`src/rtl/i2c_mon_pkg.sv`:
```
// Shared event/slot types and the elaboration-time SCL period limit helper
// for the multi-bus I2C monitor.
package i2c_mon_pkg;

  localparam int PERIOD_W = 16;

  typedef enum logic [1:0] {
    EV_START     = 2'd0,
    EV_RSTART    = 2'd1,
    EV_STOP      = 2'd2,
    EV_RATE_VIOL = 2'd3
  } i2c_mon_ev_t;

  typedef struct packed {
    i2c_mon_ev_t         t;
    logic [PERIOD_W-1:0] p;
  } i2c_mon_slot_t;

  // Shortest legal SCL period in clk cycles; a zero rate disables the check.
  function automatic int min_period(input int clk_khz, input int rate_khz);
    return (rate_khz > 0) ? (clk_khz / rate_khz) : 0;
  endfunction

endpackage

```
`src/rtl/i2c_mon_chan.sv`:
```
// One monitored bus: sync (+ majority filter under I2C_MON_GLITCH_FILTER_EN), START/RSTART/STOP
// detection, SCL period check and a depth-1 pending slot; a new event with the slot held drops and sets overflow.
module i2c_mon_chan
  import i2c_mon_pkg::*;
#(
  parameter int MIN_PERIOD = 250
) (
  input  logic          clk_i,
  input  logic          rst_i,
  input  logic          scl_i,
  input  logic          sda_i,
  input  logic          grant_i,
  output logic          slot_full_o,
  output i2c_mon_slot_t slot_o,
  output logic          busy_o,
  output logic          overflow_o
);

  localparam logic [PERIOD_W-1:0] MIN_P   = PERIOD_W'(MIN_PERIOD);
  localparam logic [PERIOD_W-1:0] CNT_MAX = '1;

  // Bit 1 carries SCL, bit 0 carries SDA; everything resets to the idle-high level.
  logic [1:0] meta_q, meta_d, sync_q, sync_d, hist_q, hist_d, cur;
  logic       busy_q, busy_d, seen_q, seen_d, slot_full_q, slot_full_d, ovf_q, ovf_d;
  logic [PERIOD_W-1:0] cnt_q, cnt_d;
  i2c_mon_slot_t slot_q, slot_d, ev_slot;
  logic       ev, start, stop, scl_rise;

`ifdef I2C_MON_GLITCH_FILTER_EN
  logic [1:0] dly0_q, dly0_d, dly1_q, dly1_d, filt_q, filt_d;

  always_comb begin
    dly0_d = sync_q;
    dly1_d = dly0_q;
    filt_d = (sync_q & dly0_q) | (sync_q & dly1_q) | (dly0_q & dly1_q);
  end

  always_ff @(posedge clk_i or posedge rst_i) begin
    if (rst_i) begin
      dly0_q <= '1;
      dly1_q <= '1;
      filt_q <= '1;
    end else begin
      dly0_q <= dly0_d;
      dly1_q <= dly1_d;
      filt_q <= filt_d;
    end
  end

  assign cur = filt_q;
`else
  assign cur = sync_q;
`endif

  assign start    =  hist_q[0] & ~cur[0] & hist_q[1] & cur[1];
  assign stop     = ~hist_q[0] &  cur[0] & hist_q[1] & cur[1];
  assign scl_rise = ~hist_q[1] &  cur[1];

  always_comb begin
    meta_d      = {scl_i, sda_i};
    sync_d      = meta_q;
    hist_d      = cur;
    busy_d      = busy_q;
    seen_d      = seen_q;
    cnt_d       = cnt_q;
    ev          = 1'b0;
    ev_slot     = '0;
    slot_full_d = slot_full_q;
    slot_d      = slot_q;
    ovf_d       = ovf_q;

    if (start) begin
      ev        = 1'b1;
      ev_slot.t = busy_q ? EV_RSTART : EV_START;
      busy_d    = 1'b1;
      seen_d    = 1'b0;
      cnt_d     = '0;
    end else if (stop) begin
      ev        = 1'b1;
      ev_slot.t = EV_STOP;
      busy_d    = 1'b0;
      seen_d    = 1'b0;
      cnt_d     = '0;
    end else if (busy_q) begin
      if (scl_rise) begin
        // The first rise after START only anchors the measurement.
        if (seen_q && (cnt_q < MIN_P)) begin
          ev        = 1'b1;
          ev_slot.t = EV_RATE_VIOL;
          ev_slot.p = cnt_q;
        end
        seen_d = 1'b1;
        cnt_d  = PERIOD_W'(1);
      end else if (cnt_q != CNT_MAX) begin
        cnt_d = cnt_q + 1'b1;
      end
    end

    if (grant_i) slot_full_d = 1'b0;
    if (ev) begin
      if (slot_full_q && !grant_i) begin
        ovf_d = 1'b1;
      end else begin
        slot_full_d = 1'b1;
        slot_d      = ev_slot;
      end
    end
  end

  always_ff @(posedge clk_i or posedge rst_i) begin
    if (rst_i) begin
      meta_q      <= '1;
      sync_q      <= '1;
      hist_q      <= '1;
      busy_q      <= 1'b0;
      seen_q      <= 1'b0;
      cnt_q       <= '0;
      slot_full_q <= 1'b0;
      slot_q      <= '0;
      ovf_q       <= 1'b0;
    end else begin
      meta_q      <= meta_d;
      sync_q      <= sync_d;
      hist_q      <= hist_d;
      busy_q      <= busy_d;
      seen_q      <= seen_d;
      cnt_q       <= cnt_d;
      slot_full_q <= slot_full_d;
      slot_q      <= slot_d;
      ovf_q       <= ovf_d;
    end
  end

  assign slot_full_o = slot_full_q;
  assign slot_o      = slot_q;
  assign busy_o      = busy_q;
  assign overflow_o  = ovf_q;

endmodule

```
`src/rtl/i2c_multibus_monitor.sv`:
```
// Passive N-bus I2C monitor: per-bus channels merged by a round-robin arbiter into one registered
// valid/ready stream; pin-to-valid 4 cycles (6 with I2C_MON_GLITCH_FILTER_EN); output holds while stalled.
module i2c_multibus_monitor
  import i2c_mon_pkg::*;
#(
  parameter int NUM_BUSSES        = 16,
  parameter int CLK_FREQ_KHZ      = 100000,
  parameter int BUS_RATES_KHZ [16] = '{400, 350, 300, 250, 200, 150, 100, 90,
                                      80, 72, 60, 50, 42, 35, 30, 100},
  parameter int PERIOD_WIDTH      = PERIOD_W,
  localparam int BW               = (NUM_BUSSES > 1) ? $clog2(NUM_BUSSES) : 1
) (
  input  logic                    clk_i,
  input  logic                    rst_i,
  input  logic [NUM_BUSSES-1:0]   scl_i,
  input  logic [NUM_BUSSES-1:0]   sda_i,
  output logic                    ev_valid_o,
  input  logic                    ev_ready_i,
  output logic [BW-1:0]           ev_bus_o,
  output i2c_mon_ev_t             ev_type_o,
  output logic [PERIOD_WIDTH-1:0] ev_period_o,
  output logic [NUM_BUSSES-1:0]   bus_busy_o,
  output logic [NUM_BUSSES-1:0]   overflow_o
);

  logic [NUM_BUSSES-1:0]   slot_full, grant;
  i2c_mon_slot_t           slot [NUM_BUSSES];

  logic                    valid_q, valid_d;
  logic [BW-1:0]           bus_q, bus_d, rr_q, rr_d, gnt_idx, idx;
  i2c_mon_ev_t             type_q, type_d;
  logic [PERIOD_WIDTH-1:0] period_q, period_d;
  logic                    gnt_found;

  for (genvar g = 0; g < NUM_BUSSES; g++) begin : g_chan
    i2c_mon_chan #(
      .MIN_PERIOD(min_period(CLK_FREQ_KHZ, BUS_RATES_KHZ[g]))
    ) u_chan (
      .clk_i      (clk_i),
      .rst_i      (rst_i),
      .scl_i      (scl_i[g]),
      .sda_i      (sda_i[g]),
      .grant_i    (grant[g]),
      .slot_full_o(slot_full[g]),
      .slot_o     (slot[g]),
      .busy_o     (bus_busy_o[g]),
      .overflow_o (overflow_o[g])
    );
  end

  always_comb begin
    valid_d   = valid_q;
    bus_d     = bus_q;
    type_d    = type_q;
    period_d  = period_q;
    rr_d      = rr_q;
    grant     = '0;
    gnt_found = 1'b0;
    gnt_idx   = '0;
    idx       = '0;

    // First full slot at or after the pointer, wrapping.
    for (int k = 0; k < NUM_BUSSES; k++) begin
      idx = BW'((int'(rr_q) + k) % NUM_BUSSES);
      if (!gnt_found && slot_full[idx]) begin
        gnt_found = 1'b1;
        gnt_idx   = idx;
      end
    end

    if (!valid_q || ev_ready_i) begin
      valid_d = gnt_found;
      if (gnt_found) begin
        grant[gnt_idx] = 1'b1;
        bus_d          = gnt_idx;
        type_d         = slot[gnt_idx].t;
        period_d       = PERIOD_WIDTH'(slot[gnt_idx].p);
        rr_d           = (int'(gnt_idx) == NUM_BUSSES - 1) ? '0 : gnt_idx + 1'b1;
      end
    end
  end

  always_ff @(posedge clk_i or posedge rst_i) begin
    if (rst_i) begin
      valid_q  <= 1'b0;
      bus_q    <= '0;
      type_q   <= EV_START;
      period_q <= '0;
      rr_q     <= '0;
    end else begin
      valid_q  <= valid_d;
      bus_q    <= bus_d;
      type_q   <= type_d;
      period_q <= period_d;
      rr_q     <= rr_d;
    end
  end

  assign ev_valid_o  = valid_q;
  assign ev_bus_o    = bus_q;
  assign ev_type_o   = type_q;
  assign ev_period_o = period_q;

endmodule
```
`config.mk`:
```
export PLATFORM = asap7
export DESIGN_NAME = i2c_multibus_monitor
export DESIGN_NICKNAME = d
export VERILOG_FILES = /design/src/rtl/i2c_mon_pkg.sv /design/src/rtl/i2c_mon_chan.sv /design/src/rtl/i2c_multibus_monitor.sv
export SDC_FILE = /design/constraint.sdc
export NUM_CORES = 2
export LEC_CHECK = 0
export BUFFER_PORTS_ARGS = -buffer_cell BUFx4_ASAP7_75t_R
export CAP_MARGIN = 5
export CORE_UTILIZATION = 28
export CORNER = TC
export CTS_BUF_LIST = BUFx8_ASAP7_75t_R
export DETAILED_ROUTE_END_ITERATION = 12
export GPL_ROUTABILITY_DRIVEN = 1
export GPL_TIMING_DRIVEN = 0
export RECOVER_POWER = 50
export SYNTH_ARGS = -nofsm -noshare
export SYNTH_HDL_FRONTEND = slang
export SYNTH_SLANG_ARGS = --single-unit
```
`constraint.sdc`:
```
# times in ps, capacitances in fF
create_clock -name clk_i -period 5100 [get_ports clk_i]
set_clock_uncertainty 20 [all_clocks]
set_input_delay 765 -clock clk_i [delete_from_list [all_inputs] [get_ports clk_i]]
set_output_delay 765 -clock clk_i [all_outputs]
set_load 2 [all_outputs]
```
==> parameters.txt <==
Parameter                              Value

Setup path
  Data required, critical path ... 5169 ps
  Kind of critical path ... in2async
  Path depth of the worst reg2reg path ... 16
  Reg-to-Reg End ... g_chan[7].u_chan.slot_o[4]
  Critical Path End Type ... async pin
  Startpoint of the worst-slack reg-to-reg timing path ... rr_q[0]
  Worst-path maximum fanout ... 53
  WP data arrival ... 1312 ps
  Element type at the critical path start ... input pin
  R2R Setup Slk ... between 4000 and 5000 ps

GRT
  Maximum number of pins on one net before global-route repair ... 59
  Total gr overflow ... 0
  Wire length of the first global-routing pass ... ~18000 µm
  All-layer global routing usage ... 7.22%
  Vias in the first global route ... approximately 31000

Clock network
  CTS Root Cell ... BUFx8
  Number of buffers created by CTS ... slightly above 80
  Clock latency of the later-clocked register in the worst-skew pair ... a little under 100 ps
  CTS tree ... done
  H-tree levels ... 3
  Buffer depth of the longest clock path ... 3
  Post_cts resized ... 0
  Clock input transition at the sequential cells of the worst setup and hold paths ... 15 ps
  Number of buffers added to fix hold violations after cts ... 0
  CTS sink count ... 636
  Post-CTS Setup Bufs ... 0

Power and ir drop
  Static Leak ... ~400 nW
  Post-layout total power ... roughly 750 µW
  Cell Pwr Density ... about 1300 nW/µm²
  Maximum VDD drop ... around 0.77 mV

Floorplan
  Number of top-level pins ... 90
  Width of the die ... ~44 µm
  Vertical die dimension ... 44.3 µm
  DIE AREA ... slightly below 2000 µm²
  Total number of placement rows ... ~160
  Area of the core ... 1780 µm²
  Starting density of the core ... 28.1%

Timing
  Worst slack on hold paths ... between 15 and 20 ps
  Final-report hold violation count ... 0
  RSZ-0062 raised after global routing ... false
  Tmin final ... ~1200 ps
  TNS Setup ... 0 ps
  Highest clock rate ... approximately 0.80 GHz
  Remaining max-slew budget at the tightest pin ... between 15 and 20%
  Number of pins exceeding their max-slew limit in the final report ... 0
  Final setup viols ... 0
  Final cycle utilization of the critical path ... about 24%
  Worst-case setup margin in the final layout ... ~3900 ps
  Slew at the pin with the worst max-slew slack ... between 200 and 300 ps

Synth
  Count of unique library cells instantiated by Yosys ... between 50 and 60
  Dominant synthesized flop cell ... DFFASRHQNx1
  Summed instance area of the synthesized netlist ... about 500 µm²
  YS warnings ... 1
  Portion of the post-synthesis area used by sequential elements ... 48.2%
  Commonest cells post-synth ... DFFASRHQNx1 (636), INVx1 (298), AO21x1 (213)
  Mean post-synth cell area ... about 0.15 µm²
  Total of flip-flops plus latches after synthesis ... around 640
  Cells after Synth ... about 3300
  Biggest area contributors in the synthesized netlist ... DFFASRHQNx1 (48%), OAI22x1 (4.9%), OAI21x1 (4.5%)
  Area leader, netlist ... DFFASRHQNx1
  Async S/R FF share, synth ... 100%
  Share of the synthesized area in the top cell type ... slightly below 50%
  Most frequent cell after synthesis ... DFFASRHQNx1

Place
  PortBufs ... 85
  Post-place setup slack ... 4007 ps
  HPWL Detailed ... approximately 9200 µm
  Weighted congestion at the end of routability-driven global placement ... between 0.6 and 0.7

Detailed routing
  Detail Route M3 WL ... 5820 µm
  Remaining antenna violation count ... 0
  Overall via count from detail_route ... approximately 35000
  Initial DRT Pass Iterations ... 6
  Final wirelength ... approximately 12000 µm
  Uppermost metal layer occupied by signal nets ... M7
  Number of DRC violations after detailed routing ... 0
  Initial drt markers ... 944
  Vias per cell ... 7.73
  Routed wire per std cell ... 2.65 µm
  Wire length on M2 ... approximately 4700 µm
  Detailed-routed wire length on M4 ... around 1200 µm

Min path
  Startpoint of the most critical hold path ... g_chan[0].u_chan.meta_q[1]
  Depth of the worst hold-timing path ... 1
  End point of the worst hold path ... g_chan[0].u_chan.cur[1]
  Kind of path behind the tightest hold check ... reg2reg

Cells and area
  Ratio of cells with drive above 1 in the final layout ... between 20% and 30%
  Fin nets ... just over 4000
  Final core occ ... approximately 32%
  Layout overhead on the synthesized area ... 14.1%
  Antenna diode instance count ... 0

Run status
  Status ... finished clean

Flow run
  Total of max-cap violations ... 0
-- flip-flops by register name (all words and copies together) (netlist names) --
signal,count
ev_bus_o,4
ev_period_o,12
ev_type_o,2
ev_valid_o,1
g_chan.u_chan.busy_o,16
g_chan.u_chan.cnt_q,256
g_chan.u_chan.cur,32
g_chan.u_chan.hist_q,32
g_chan.u_chan.meta_q,32
g_chan.u_chan.overflow_o,16
g_chan.u_chan.seen_q,16
g_chan.u_chan.slot_full_o,16
g_chan.u_chan.slot_o,197
rr_q,4
-- cells by family after synthesis --
| family | share of synthesized area (%) |
|---|---|
| xor gates and xnor gates | 2.15 |
| AOI/OAI and AO/OA | 24.8 |
| and+or+nand+nor | 18.8 |
| other | 0.0175 |
| buffers and inverters | 5.97 |
| DFF | 48.2 |
-- placed cells by master, fill, tap and decap left out, types with 5 or more instances in the layout --
master / instances
AND3x1: 185
BUFx4: 85
BUFx6f: 15
OR4x1: 88
INVx2: 11
NOR2x1: 62
AO21x1: 213
OAI22x1: 168
OR3x1: 179
INVx3: 6
OR2x2: 96
AOI211x1: 50
AO32x1: 19
XNOR2x2: 21
INVx1: 319
DFFASRHQNx1: 636
BUFx4f: 8
XOR2x2: 46
AO33x2: 10
OAI21x1: 193
OA211x2: 57
NAND3x1: 16
OA21x2: 194
AO211x2: 7
OA22x2: 5
BUFx24: 5
BUFx3: 33
OR5x1: 17
TIEHIx1: 636
AOI21x1: 80
AO22x1: 16
AOI22x1: 10
BUFx8: 101
AND4x1: 37
NAND2x1: 153
AND2x2: 140
NAND2x2: 5
AND5x1: 22
OA33x2: 13
BUFx2: 152
-- routing by layer --
layer	up-vias	GRT usage [%]
M1	12600	-
M2	20200	17.5
M3	1944	14.2
M4	278	2.23
M5	9	1.48
M6	2	0
M7	-	0.0592
-- final cells by class --
class / count / area (µm²)
tie: 640 / 28.0
fill: 8081 / 1210
tap: 391 / 11.4
inverter: 299 / 13.1
clock buffer: 101 / 17.7
sequential: 636 / 241
multi-input combinational: 2133 / 229
timing repair buffer: 98 / 11.4
buffer: 201 / 16.8
clock inverter: 41 / 2.27
-- critical path, cell delays in order --
cell	delay [ps]
BUFx4	22
INVx1	69
BUFx2	123
BUFx2	128
BUFx24	69
BUFx24	42
-- power breakdown --
group,internal (mW),total (mW),leakage (nW),switching [mW]
Clock,0.0685,0.124,26.0,0.0553
Combinational,0.178,0.411,258,0.232
Sequential,0.171,0.213,105,0.0422
Total,0.417,0.748,389,0.330
-- how the worst max path moves through the flow --
| stage | from | to | slack [ps] | cells after the start |
|---|---|---|---|---|
| floorplan | rst_i | g_chan[0].u_chan.cur[0] | 1742 | 1 |
| global placement | rst_i | g_chan[13].u_chan.cur[1] | 853 | 2 |
| detailed placement | ev_ready_i | g_chan[12].u_chan.slot_o[2] | 4007 | 10 |
| CTS | g_chan[15].u_chan.busy_o | bus_busy_o[15] | 4041 | 3 |
| global route | rst_i | g_chan[12].u_chan.cur[1] | 3842 | 6 |
| finish | rst_i | g_chan[15].u_chan.cur[1] | 3858 | 6 |
-- per-stage QoR --
stage	std cells	cell area [µm²]
after floorplan	3909	528
after global placement	4385	548
after detailed placement	4398	554
after CTS	4540	574
after global routing	4540	571
final	4540	571
No activity file was read; power rests on OpenSTA's default activity.
